### src/rtl/branch_resolve_unit.sv
// Branch resolve stage: evaluates RV32 branch conditions from ALU flags, issues
// redirect + multi-cycle flush on mispredict, owns the 2-bit BHT. Optional BRU_STATS_EN adds counters.
module branch_resolve_unit #(
  parameter int         IDX_W        = 6,
  parameter int         FLUSH_CYCLES = 2,
  parameter logic [1:0] BHT_INIT     = 2'b01
) (
  input  logic        clk,
  input  logic        reset,
  input  logic        br_valid,
  input  logic        br_is_jump,
  input  logic [2:0]  br_funct3,
  input  logic        flag_n,
  input  logic        flag_z,
  input  logic        flag_c,
  input  logic        flag_v,
  input  logic        b_zero,
  input  logic [31:0] br_pc,
  input  logic [31:0] br_target,
  input  logic        pred_taken,
  input  logic [31:0] pred_target,
  input  logic [31:0] lookup_pc,
  output logic        lookup_taken,
  output logic        redirect_valid,
  output logic [31:0] redirect_pc,
  output logic        flush_d,
  output logic        flush_e
`ifdef BRU_STATS_EN
  ,
  output logic [31:0] stat_branches,
  output logic [31:0] stat_mispredicts
`endif
);

  localparam int         ENTRIES  = 1 << IDX_W;
  localparam logic [2:0] CNT_INIT = 3'(FLUSH_CYCLES - 1);

  typedef enum logic {S_IDLE, S_FLUSH} state_t;

  state_t      r_state, w_state_nxt;
  logic [2:0]  r_cnt, w_cnt_nxt;
  logic        r_redirect, w_redirect_nxt;
  logic [31:0] r_redirect_pc, w_redirect_pc_nxt;
  logic        r_flush, w_flush_nxt;

  logic [1:0]  r_bht [ENTRIES];

  logic        w_geu, w_lt, w_cond, w_legal, w_taken, w_mispredict;
  logic        w_accept, w_bht_we;
  logic [31:0] w_correct_pc;
  logic [IDX_W-1:0] w_widx, w_ridx;
  logic [1:0]  w_ctr, w_ctr_nxt;
  logic        w_unused_lookup;

  // Unsigned geu uses b_zero because the ALU carry reads 0 when rs2 is zero.
  always_comb begin
    w_geu   = flag_c | b_zero;
    w_lt    = flag_n ^ flag_v;
    w_cond  = 1'b0;
    w_legal = 1'b1;
    case (br_funct3)
      3'b000:  w_cond = flag_z;
      3'b001:  w_cond = ~flag_z;
      3'b100:  w_cond = w_lt;
      3'b101:  w_cond = ~w_lt;
      3'b110:  w_cond = ~w_geu;
      3'b111:  w_cond = w_geu;
      default: w_legal = 1'b0;
    endcase
  end

  assign w_taken      = br_is_jump | w_cond;
  assign w_correct_pc = w_taken ? br_target : br_pc + 32'd4;
  assign w_mispredict = br_valid & ((w_taken != pred_taken) |
                                    (w_taken & (pred_target != br_target)));
  assign w_accept     = br_valid & (r_state == S_IDLE);
  assign w_bht_we     = w_accept & ~br_is_jump & w_legal;

  always_comb begin
    w_state_nxt       = r_state;
    w_cnt_nxt         = r_cnt;
    w_redirect_nxt    = 1'b0;
    w_redirect_pc_nxt = r_redirect_pc;
    w_flush_nxt       = 1'b0;
    case (r_state)
      S_IDLE: begin
        if (w_accept & w_mispredict) begin
          w_redirect_nxt    = 1'b1;
          w_redirect_pc_nxt = w_correct_pc;
          w_flush_nxt       = 1'b1;
          w_cnt_nxt         = CNT_INIT;
          w_state_nxt       = (FLUSH_CYCLES > 1) ? S_FLUSH : S_IDLE;
        end
      end
      S_FLUSH: begin
        if (r_cnt == 3'd0) begin
          w_state_nxt = S_IDLE;
        end else begin
          w_flush_nxt = 1'b1;
          w_cnt_nxt   = r_cnt - 3'd1;
        end
      end
      default: w_state_nxt = S_IDLE;
    endcase
  end

  always_ff @(posedge clk) begin
    if (reset) begin
      r_state       <= S_IDLE;
      r_cnt         <= 3'd0;
      r_redirect    <= 1'b0;
      r_redirect_pc <= 32'd0;
      r_flush       <= 1'b0;
    end else begin
      r_state       <= w_state_nxt;
      r_cnt         <= w_cnt_nxt;
      r_redirect    <= w_redirect_nxt;
      r_redirect_pc <= w_redirect_pc_nxt;
      r_flush       <= w_flush_nxt;
    end
  end

  assign redirect_valid = r_redirect;
  assign redirect_pc    = r_redirect_pc;
  assign flush_d        = r_flush;
  assign flush_e        = r_flush;

  assign w_widx    = br_pc[IDX_W+1:2];
  assign w_ridx    = lookup_pc[IDX_W+1:2];
  assign w_ctr     = r_bht[w_widx];
  assign w_ctr_nxt = w_cond ? ((w_ctr == 2'd3) ? 2'd3 : w_ctr + 2'd1)
                            : ((w_ctr == 2'd0) ? 2'd0 : w_ctr - 2'd1);

  always_ff @(posedge clk) begin
    if (reset) begin
      for (int i = 0; i < ENTRIES; i++) r_bht[i] <= BHT_INIT;
    end else if (w_bht_we) begin
      r_bht[w_widx] <= w_ctr_nxt;
    end
  end

  // Array read is pre-edge, so a same-cycle update is not visible until next cycle.
  assign lookup_taken    = r_bht[w_ridx][1];
  assign w_unused_lookup = ^{lookup_pc[31:IDX_W+2], lookup_pc[1:0]};

`ifdef BRU_STATS_EN
  logic [31:0] r_stat_br, r_stat_mp;

  always_ff @(posedge clk) begin
    if (reset) begin
      r_stat_br <= 32'd0;
      r_stat_mp <= 32'd0;
    end else begin
      if (w_accept)                r_stat_br <= r_stat_br + 32'd1;
      if (w_accept & w_mispredict) r_stat_mp <= r_stat_mp + 32'd1;
    end
  end

  assign stat_branches    = r_stat_br;
  assign stat_mispredicts = r_stat_mp;
`endif

endmodule

### config.mk
export PLATFORM = ihp-sg13g2
export DESIGN_NAME = branch_resolve_unit
export DESIGN_NICKNAME = d
export VERILOG_FILES = /design/src/rtl/branch_resolve_unit.sv
export SDC_FILE = /design/constraint.sdc
export NUM_CORES = 1
export LEC_CHECK = 0
export BUFFER_PORTS_ARGS = -buffer_cell sg13g2_buf_4
export CAP_MARGIN = 20
export CORE_MARGIN = 25
export CORE_UTILIZATION = 25
export DETAILED_ROUTE_END_ITERATION = 8
export GPL_TIMING_DRIVEN = 0
export HOLD_SLACK_MARGIN = 0.02
export PLACE_DENSITY = 0.42
export SLEW_MARGIN = 20
export SYNTH_ARGS = -nofsm -noshare
export SYNTH_HDL_FRONTEND = slang
export SYNTH_SLANG_ARGS = --single-unit
### constraint.sdc
create_clock -name clk -period 2.05 [get_ports clk]
set_clock_uncertainty 0.05 [all_clocks]
set_input_delay 0.41 -clock clk [delete_from_list [all_inputs] [get_ports clk]]
set_output_delay 0.41 -clock clk [all_outputs]
set_load 0.01 [all_outputs]
==> run summary, run 1 <==
Crit path time final -> 2120 ps
Slew @ Worst Pin -> 834 ps
Synthesized cell area -> 0.0205 mm²
Pwr dens -> 369 mW/mm²
ANT nets after route -> 0
Root Buffer -> buf_16
Largest area contributor in the netlist -> dfrbpq_1
Layout cell share with drive strength beyond 1 -> 0.206
Sink Count -> 165
Critical Path Fanout Max -> 8
Synth cell types -> 39
Largest net degree at the start of global routing -> 17
Yosys top cell area share -> 0.395
CORE AREA -> 0.0808 mm²
Max-fanout violation count -> 1
Leakage power -> 3410 nW
Top-count cell post-synth -> nor2_1
Synth Area per Inst -> 15.0 µm²
Switching Fraction -> 0.204
Hold Path Class -> flop to flop
Synth warn -> 1
# DRC -> 0
Crit end category -> flop
Final Hold Fails -> 0
Critical path class -> primary input to flop
Routed wire length -> 76200 µm
Violated checks -> max-fanout violations, negative setup slack
Area delta synth->final -> 47.2%
Clk buf depth -> 3
Ant diodes -> 0
HP Start -> redirect_pc[5]
WL per Instance -> 39.7 µm
RSZ-0062 raised after global routing -> yes
Top_reg_cell synth -> dfrbpq_1
Synthesis-stage register bit count -> 165
Internal power -> 8.82 mW
Sequential element share of the synthesized area -> 0.395
Max-capacitance violation count -> 0
Most instantiated cells after synthesis -> nor2_1, o21ai_1, dfrbpq_1
I/O pin count -> 177
RR Startpoint -> r_bht[21][0]
Synth Instances -> 1359
Layout Nets -> 2058
Top cells by area, synth -> dfrbpq_1, o21ai_1, nor2_1
Clock power frac -> 0.435
Cell area after layout -> 0.0301 mm²
Wl on Metal2 -> 35700 µm
Worst Setup Start Kind -> primary input
Placed Cells -> 1771
Status -> finished, violations left
Final setup vio count -> 110
Slew HR -> 0.667
H-tree level count -> 5
Die height -> 336 µm
TritonRoute pass-1 iters -> 5
Max rail drop VDD -> 23.7 mV
Final worst path period share -> 1.03
Dpl hpwl -> 59200 µm
CP arrival -> 2240 ps
CP Data Required Time -> 2170 ps
CTS tree -> done
P_sw -> 2.27 mW
Cts bufs inserted -> 49
Sequential share of power -> 0.386
Num tapcells -> 0
Initial antenna violation count -> 0
Post-DR vias/cell -> 6.24
DP Area -> 0.0245 mm²
Total GRT Usage -> 0.0867
Initial DRC count -> 822
Clock Pin Slew Worst Setup and Hold Paths -> 20 ps
Vias in the first global route -> 12100
First-pass GRT wire length -> 104000 µm
Highest Clock Rate -> 471 MHz
Hold-fix buffers, CTS -> 0
Row count -> 75
Gpl congestion -> 0.604
Crit path launch -> br_pc[4]
Worst setup margin -> -71.4 ps
Chip width -> 336 µm
Metal3 WL post-DR -> 37000 µm
Starting density of the core -> 0.253
Remaining Overflow, GRT -> 0
Slew Limit Fails -> 0
Comb pwr share -> 0.179
Final Non-Filler Cells -> 1920
Port buffer count -> 142
DIE AREA -> 0.113 mm²
Metal4 routed WL -> 3490 µm
Clk Latency, worst-skew pair -> 300 ps
Via count -> 12000
layer usage:
layer	track usage	part of all wire	vias up
Metal1	-	-	5903
Metal2	0.198	0.47	5706
Metal3	0.151	0.49	378
Metal4	0.00227	0.046	2
Metal5	0	0.00035	-
power by group through the flow:
stage | Clock [mW] | Sequential, mW | Combinational, mW
floorplan | 0 | 4.31 | 0.732
global placement | 0 | 4.31 | 1.27
detailed placement | 0 | 4.31 | 1.38
CTS | 4.87 | 4.28 | 1.63
global route | 5.03 | 4.29 | 2.10
finish | 4.82 | 4.28 | 1.99
placed cells by master (no fill, tap or decap), drive strengths merged, types with 3 or more instances in the layout:
cell    count
o21ai     174
a21oi     137
a221oi      8
dfrbpq    165
nor2      201
a21o        4
buf       519
nor2b      17
nand3b      4
a22oi      71
inv        18
mux2       33
nand3      80
and3        5
nand2b     44
nor3       21
tiehi     165
or2         7
xor2       33
mux4       24
and4        3
or3         3
nand4      14
nor4       11
xnor2      27
nand2     118
and2       13
cell families (layout without fill, tap and decap cells):
group,Yosys count,in the layout,synth area share
other,1,165,0.000355
AND/OR/NAND/NOR,542,542,0.221
multiplexers,57,57,0.0740
XOR/XNOR,60,60,0.0426
flip-flops,165,165,0.395
buffers and inverters,140,537,0.0829
AO/OA/AOI/OAI,394,394,0.184
flip-flops by register name (all words and copies together), names as in the netlist:
signal          cells
r_bht             128
redirect_pc        32
r_cnt               3
flush_d             1
redirect_valid      1
worst max-delay path: stages:
cell and delay, ps:
buf_4 70, buf_8 80, buf_16 80, nor2b_1 190
nor2b_1 200, nor4_2 90, a221oi_1 180, o21ai_1 110
buf_1 100, nor3_2 130, o21ai_1 140, buf_8 120
buf_2 90, buf_8 80, buf_8 80, a22oi_1 70
cell type report:
| class | count | area [µm²] |
|---|---|---|
| fillers | 5177 | 50700 |
| multi-input cells | 1053 | 10800 |
| flip-flops and latches | 165 | 8080 |
| repair buffers | 348 | 5540 |
| clock buffers | 49 | 2220 |
| plain buffers | 122 | 2120 |
| tie cells | 165 | 1200 |
| inverters | 13 | 79.8 |
| clock inverters | 5 | 27.2 |
metrics by stage:
step | TNS, ps | hold slack (ps) | util | setup slack, ps | power [mW]
floorplan | 0 | 224 | - | 43.8 | 5.05
global placement | -74130 | 234 | 0.293 | -568 | 5.58
detailed placement | -289790 | 237 | 0.303 | -2290 | 5.69
CTS | -13.2 | 244 | 0.353 | -12.1 | 10.8
global route | -10790 | 259 | 0.372 | -153 | 11.4
finish | -4450 | 242 | 0.372 | -71.4 | 11.1
path summary, 6_finish.rpt:
kind | end | slack (ps) | cells past startpoint
worst max-delay path | r_bht[30][0] | -70 | 16
worst min-delay path | redirect_pc[5] | 240 | 2
worst max register to register | r_bht[30][0] | 190 | 12
worst min register to register | redirect_pc[5] | 240 | 2
what timing repair did:
item,in CTS,in global routing
setup endpoints to repair,160,160
gates resized for setup,188,128
setup buffers,51,52
pin swaps,25,64
No activity file was read; power rests on OpenSTA's default activity.
==> run 2: changes to the inputs <==
SETUP_SLACK_MARGIN = 0.15   (was not set)
==> run summary, run 2 (same netlist as run 1, synthesis figures left out) <==
Most frequent cells in the layout -> nor2_1, o21ai_1, dfrbpq_1, tiehi, buf_4
WL per Instance -> 40.4 µm (+2.0%)
CP Data Required Time -> 2160 ps (about the same)
Via count -> 11900 (-0.77%)
CORE AREA -> 0.0808 mm² (unchanged)
Clk buf depth -> 3 (unchanged)
Final Non-Filler Cells -> 1911 (-0.47%)
Slew HR -> 0.645 (-0.0220)
Final worst path period share -> 1.03 (-0.00934)
Port buffer count -> 142 (unchanged)
CTS tree -> done
Cts bufs inserted -> 49 (unchanged)
Max-capacitance violation count -> 0 (unchanged)
ANT nets after route -> 0 (unchanged)
Post-DR vias/cell -> 6.23 (-0.30%)
CP max-delay cell -> a221oi_1
Slew Limit Fails -> 0 (unchanged)
Sink Count -> 165 (unchanged)
P_sw -> 2.32 mW (+2.2%)
Starting density of the core -> 0.253 (unchanged)
HP Start -> redirect_pc[13]
Slew @ Worst Pin -> 890 ps (+55.3 ps)
Max rail drop VDD -> 6.58 mV (-72%)
Vias in the first global route -> 12100 (+0.23%)
Hold Path Class -> flop to flop
Clk Latency, worst-skew pair -> 300 ps (about the same)
Worst Reg-to-Reg Cells -> 9 (-3)
Cell area after layout -> 0.0310 mm² (+2.9%)
Status -> finished, violations left
Total GRT Usage -> 0.0879 (+0.00112)
Crit-path max cell delay -> 250 ps (+50 ps)
CP arrival -> 2210 ps (-30 ps)
Max-fanout violation count -> 1 (unchanged)
Internal power -> 8.91 mW (+0.94%)
Clock Pin Slew Worst Setup and Hold Paths -> 20 ps (about the same)
Switching Fraction -> 0.206 (+0.00203)
Placed Cells -> 1771 (unchanged)
Initial antenna violation count -> 0 (unchanged)
Violated checks -> max-fanout violations, negative setup slack
Crit path launch -> br_pc[4]
First-pass GRT wire length -> 106000 µm (+1.4%)
RR Startpoint -> flush_d
H-tree level count -> 5 (unchanged)
DIE AREA -> 0.113 mm² (unchanged)
Final TNS setup -> -2600 ps (+1850 ps)
Crit end category -> flop
Critical Path Fanout Max -> 8 (unchanged)
Highest Clock Rate -> 476 MHz (+0.91%)
# DRC -> 0 (unchanged)
Sequential share of power -> 0.381 (-0.005)
TritonRoute pass-1 iters -> 5 (unchanged)
Area delta synth->final -> 51.5%
DP Area -> 0.0245 mm² (about the same)
Max FFs per register -> 128 (unchanged)
Clock power frac -> 0.432 (-0.003)
Largest net degree at the start of global routing -> 17 (unchanged)
Die height -> 336 µm (unchanged)
Layout Nets -> 2049 (-0.44%)
Dpl hpwl -> 60100 µm (+1.4%)
Final setup vio count -> 107 (-2.7%)
Most flop-heavy register -> r_bht
Routed wire length -> 77300 µm (+1.5%)
Root Buffer -> buf_16
Gpl congestion -> 0.602 (-0.35%)
Pwr dens -> 362 mW/mm² (-1.7%)
Final Hold Fails -> 0 (unchanged)
Crit path time final -> 2100 ps (-19.1 ps)
Critical path class -> primary input to flop
Worst setup margin -> -52.3 ps (+19.1 ps)
Ant diodes -> 0 (unchanged)
Chip width -> 336 µm (unchanged)
Hold Path Depth -> 2 (unchanged)
Crit path top cell by count -> buf_16
Worst Setup Start Kind -> primary input
Fin Hold WS -> 245 ps (+2.95 ps)
Num tapcells -> 0 (unchanged)
Row count -> 75 (unchanged)
I/O pin count -> 177 (unchanged)
Initial DRC count -> 754 (-8.3%)
Final core utilization -> 0.383 (+0.0110)
RSZ-0062 raised after global routing -> yes
Most common cell after layout, fill and taps aside -> nor2_1
Remaining Overflow, GRT -> 0 (unchanged)
Layout cell share with drive strength beyond 1 -> 0.230 (+0.0235)
Comb pwr share -> 0.187 (+0.008)
Leakage power -> 3370 nW (-1.1%)
CP cell instances -> buf_4, buf_8, buf_16, inv_4, buf_8, nor2_2, a221oi_1, a221oi_1, o21ai_1, nor3_2, o21ai_1, buf_8, buf_16, buf_16, buf_16, a22oi_1
==> run 2: cell count changes in the layout (fill, tap and decap cells not counted), moves of 3 or more <==
cell,change
nand2_2,+5
a21oi_2,+17
buf_2,-5
a21oi_1,-17
buf_1,-26
buf_4,+3
nand2_1,-5
buf_8,-4
buf_16,+23
==> run 2: final timing paths <==
path	slack, ps	endpoint
setup reg to reg	170	r_bht[14][0]
hold / removal	250	redirect_pc[13]
setup / recovery	-50	r_bht[5][0]
hold reg to reg	250	redirect_pc[13]
==> run 2: timing repair <==
| item | in CTS | in global routing |
|---|---|---|
| hold buffers | 0 | 0 |
| pin swaps | 89 | 69 |
| resized for setup | 292 | 105 |
| setup buffers | 58 | 28 |
| setup endpoints to repair | 160 | 157 |
==> run 2: area by class of cell <==
cell class / count / area, µm²
buffer: 127 / 2580
clock buffer: 49 / 2220
clock inverter: 5 / 27.2
fill: 5156 / 49800
inverter: 13 / 79.8
multi-input combinational: 1053 / 11000
sequential: 165 / 8080
tie: 165 / 1200
timing repair buffer: 334 / 5850
==> run 2: power by group through the flow <==
| stage | combinational (mW) | sequential, mW | clock [mW] |
|---|---|---|---|
| 3_5_place_dp | 1.38 | 4.31 | 0 |
| 3_3_place_gp | 1.27 | 4.31 | 0 |
| 2_1_floorplan | 0.733 | 4.31 | 0 |
| 6_report | 2.10 | 4.28 | 4.85 |
| 4_1_cts | 1.95 | 4.28 | 4.88 |
| 5_1_grt | 2.21 | 4.29 | 5.06 |
==> run 2: layer usage <==
layer | track usage | wire length, µm
Metal5 | 0 | 46
Metal4 | 0.00389 | 3170
Metal3 | 0.153 | 37700
Metal2 | 0.198 | 36400
==> run 2: worst max-delay path: cells and delay by family <==
family,cells,cell delay (ps)
buffers and inverters,9,780
AO/OA/AOI/OAI,5,710
AND/OR/NAND/NOR,2,320
==> run 2: per-stage QoR <==
| stage | total power [mW] | setup slack [ps] |
|---|---|---|
| final | 11.2 | -52.3 |
| after floorplan | 5.05 | 158 |
| after CTS | 11.1 | 7.96 |
| after global placement | 5.58 | -691 |
| after global routing | 11.5 | -122 |
| after detailed placement | 5.70 | -2240 |
==> run 3: changes to the inputs <==
CAP_MARGIN = not set   (was 20)
CORE_MARGIN = 20   (was 25)
==> run summary, run 3 (same netlist as run 1, synthesis figures left out) <==
Status -> finished, violations left
Violated checks -> max-fanout violations, negative setup slack
Worst setup margin -> -92.4 ps (-40.1 ps)
Routed wire length -> 74600 µm (-3.4%)
Max FFs per register -> 128 (unchanged)
I/O pin count -> 177 (unchanged)
Clk Latency, worst-skew pair -> 300 ps (about the same)
Most frequent cells in the layout -> nor2_1, o21ai_1, dfrbpq_1, tiehi, buf_4
WL per Instance -> 39.3 µm (-2.8%)
Initial antenna violation count -> 0 (unchanged)
RSZ-0062 raised after global routing -> yes
Final Hold Fails -> 0 (unchanged)
Crit path time final -> 2140 ps (+40.1 ps)
Critical path class -> primary input to flop
Gpl congestion -> 0.592 (-1.7%)
CP Data Required Time -> 2170 ps (about the same)
Area delta synth->final -> 47.2%
Max rail drop VDD -> 5.80 mV (-12%)
Ant diodes -> 0 (unchanged)
Slew @ Worst Pin -> 888 ps (-1.68 ps)
Final core utilization -> 0.377 (-0.00651)
Placed Cells -> 1771 (unchanged)
Hold Path Class -> flop to flop
Clk buf depth -> 3 (unchanged)
Layout cell share with drive strength beyond 1 -> 0.210 (-0.0200)
Sink Count -> 165 (unchanged)
Number of fill cells -> 5076 (-1.6%)
Critical Path Fanout Max -> 8 (unchanged)
Final setup vio count -> 101 (-5.6%)
ANT nets after route -> 0 (unchanged)
Dpl hpwl -> 57900 µm (-3.6%)
Crit end category -> flop
Row count -> 74 (-1.3%)
Post-DR vias/cell -> 6.20 (-0.34%)
Worst Setup Start Kind -> primary input
TritonRoute pass-1 iters -> 4 (-1)
Most common cell after layout, fill and taps aside -> nor2_1
H-tree level count -> 5 (unchanged)
Leakage power -> 3350 nW (-0.41%)
Remaining Overflow, GRT -> 0 (unchanged)
Area occupied by multi-input gates -> 0.0108 mm² (-1.2%)
Largest net degree at the start of global routing -> 17 (unchanged)
Highest Clock Rate -> 467 MHz (-1.9%)
Root Buffer -> buf_16
Slew Limit Fails -> 0 (unchanged)
CTS tree -> done
Die height -> 326 µm (-3.0%)
Initial DRC count -> 653 (-13%)
CORE AREA -> 0.0799 mm² (-1.2%)
FF/Latch Area -> 0.00808 mm² (unchanged)
Starting density of the core -> 0.256 (+0.00299)
Max-fanout violation count -> 1 (unchanged)
Cts bufs inserted -> 49 (unchanged)
Via count -> 11800 (-1.0%)
Pwr dens -> 369 mW/mm² (+1.7%)
Final Non-Filler Cells -> 1898 (-0.68%)
Slew HR -> 0.646 (+0.000669)
Total GRT Usage -> 0.0906 (+0.00275)
First-pass GRT wire length -> 104000 µm (-1.6%)
Most flop-heavy register -> r_bht
Layout Nets -> 2036 (-0.63%)
# DRC -> 0 (unchanged)
Max-capacitance violation count -> 0 (unchanged)
Clock Pin Slew Worst Setup and Hold Paths -> 20 ps (about the same)
DIE AREA -> 0.106 mm² (-5.9%)
CP arrival -> 2260 ps (+50 ps)
Port buffer count -> 142 (unchanged)
Final worst path period share -> 1.05 (+0.0196)
Chip width -> 326 µm (-3.0%)
Num tapcells -> 0 (unchanged)
Vias in the first global route -> 12300 (+1.7%)
run 3: final cells by class:
type / instances / area share
Multi-Input combinational cell: 1053 / 0.359
Sequential cell: 165 / 0.269
Timing Repair Buffer: 321 / 0.177
Inverter: 13 / 0.00265
Buffer: 127 / 0.0782
Clock buffer: 49 / 0.0738
Clock inverter: 5 / 0.000904
Tie cell: 165 / 0.0398
run 3: what timing repair did:
action                                  4_1_cts  5_1_grt
resized for setup                           265       53
pin swaps                                    73       47
setup buffers                                62       11
hold buffers                                  0        0
endpoints found under the setup margin      160      164
run 3: through the flow:
| stage | power, mW | hold slack [ps] | worst slack [ps] | area (µm²) | TNS (ps) |
|---|---|---|---|---|---|
| 2_1_floorplan | 5.05 | 224 | 158 | 21700 | 0 |
| 3_3_place_gp | 5.58 | 238 | -542 | 23700 | -69150 |
| 3_5_place_dp | 5.68 | 243 | -2300 | 24500 | -288630 |
| 4_1_cts | 11.0 | 249 | 7.84 | 29500 | 0 |
| 5_1_grt | 11.4 | 262 | -152 | 30100 | -10940 |
| 6_report | 11.1 | 246 | -92.4 | 30100 | -2490 |
run 3: routing by layer:
layer,GRT usage,routed length [µm]
Metal3,0.162,36900
Metal2,0.202,35600
Metal5,0,1
Metal4,0.00148,2150
run 3: final timing paths:
path	start	end	slack (ps)	cells after the start
worst max-delay path	br_pc[4]	r_bht[0][0]	-90	17
worst min-delay path	redirect_pc[15]	redirect_pc[15]	250	2
worst max register to register	r_bht[9][0]	r_bht[0][0]	170	14
worst min register to register	redirect_pc[15]	redirect_pc[15]	250	2
run 3: power by group:
group | internal, mW | total, mW | switching, mW
logic | 1.08 | 1.96 | 0.875
registers | 4.26 | 4.28 | 0.0229
clock network | 3.47 | 4.86 | 1.39
run 3: worst max-delay path: stages:
cell and delay [ps]:
buf_4 70, buf_8 80, buf_16 80, nor2_2 130
buf_8 140, a22oi_1 130, a221oi_1 260, o21ai_1 120
nor3_2 130, buf_1 110, o21ai_1 80, buf_8 110
buf_16 90, buf_2 80, buf_8 70, buf_16 70
a22oi_1 70
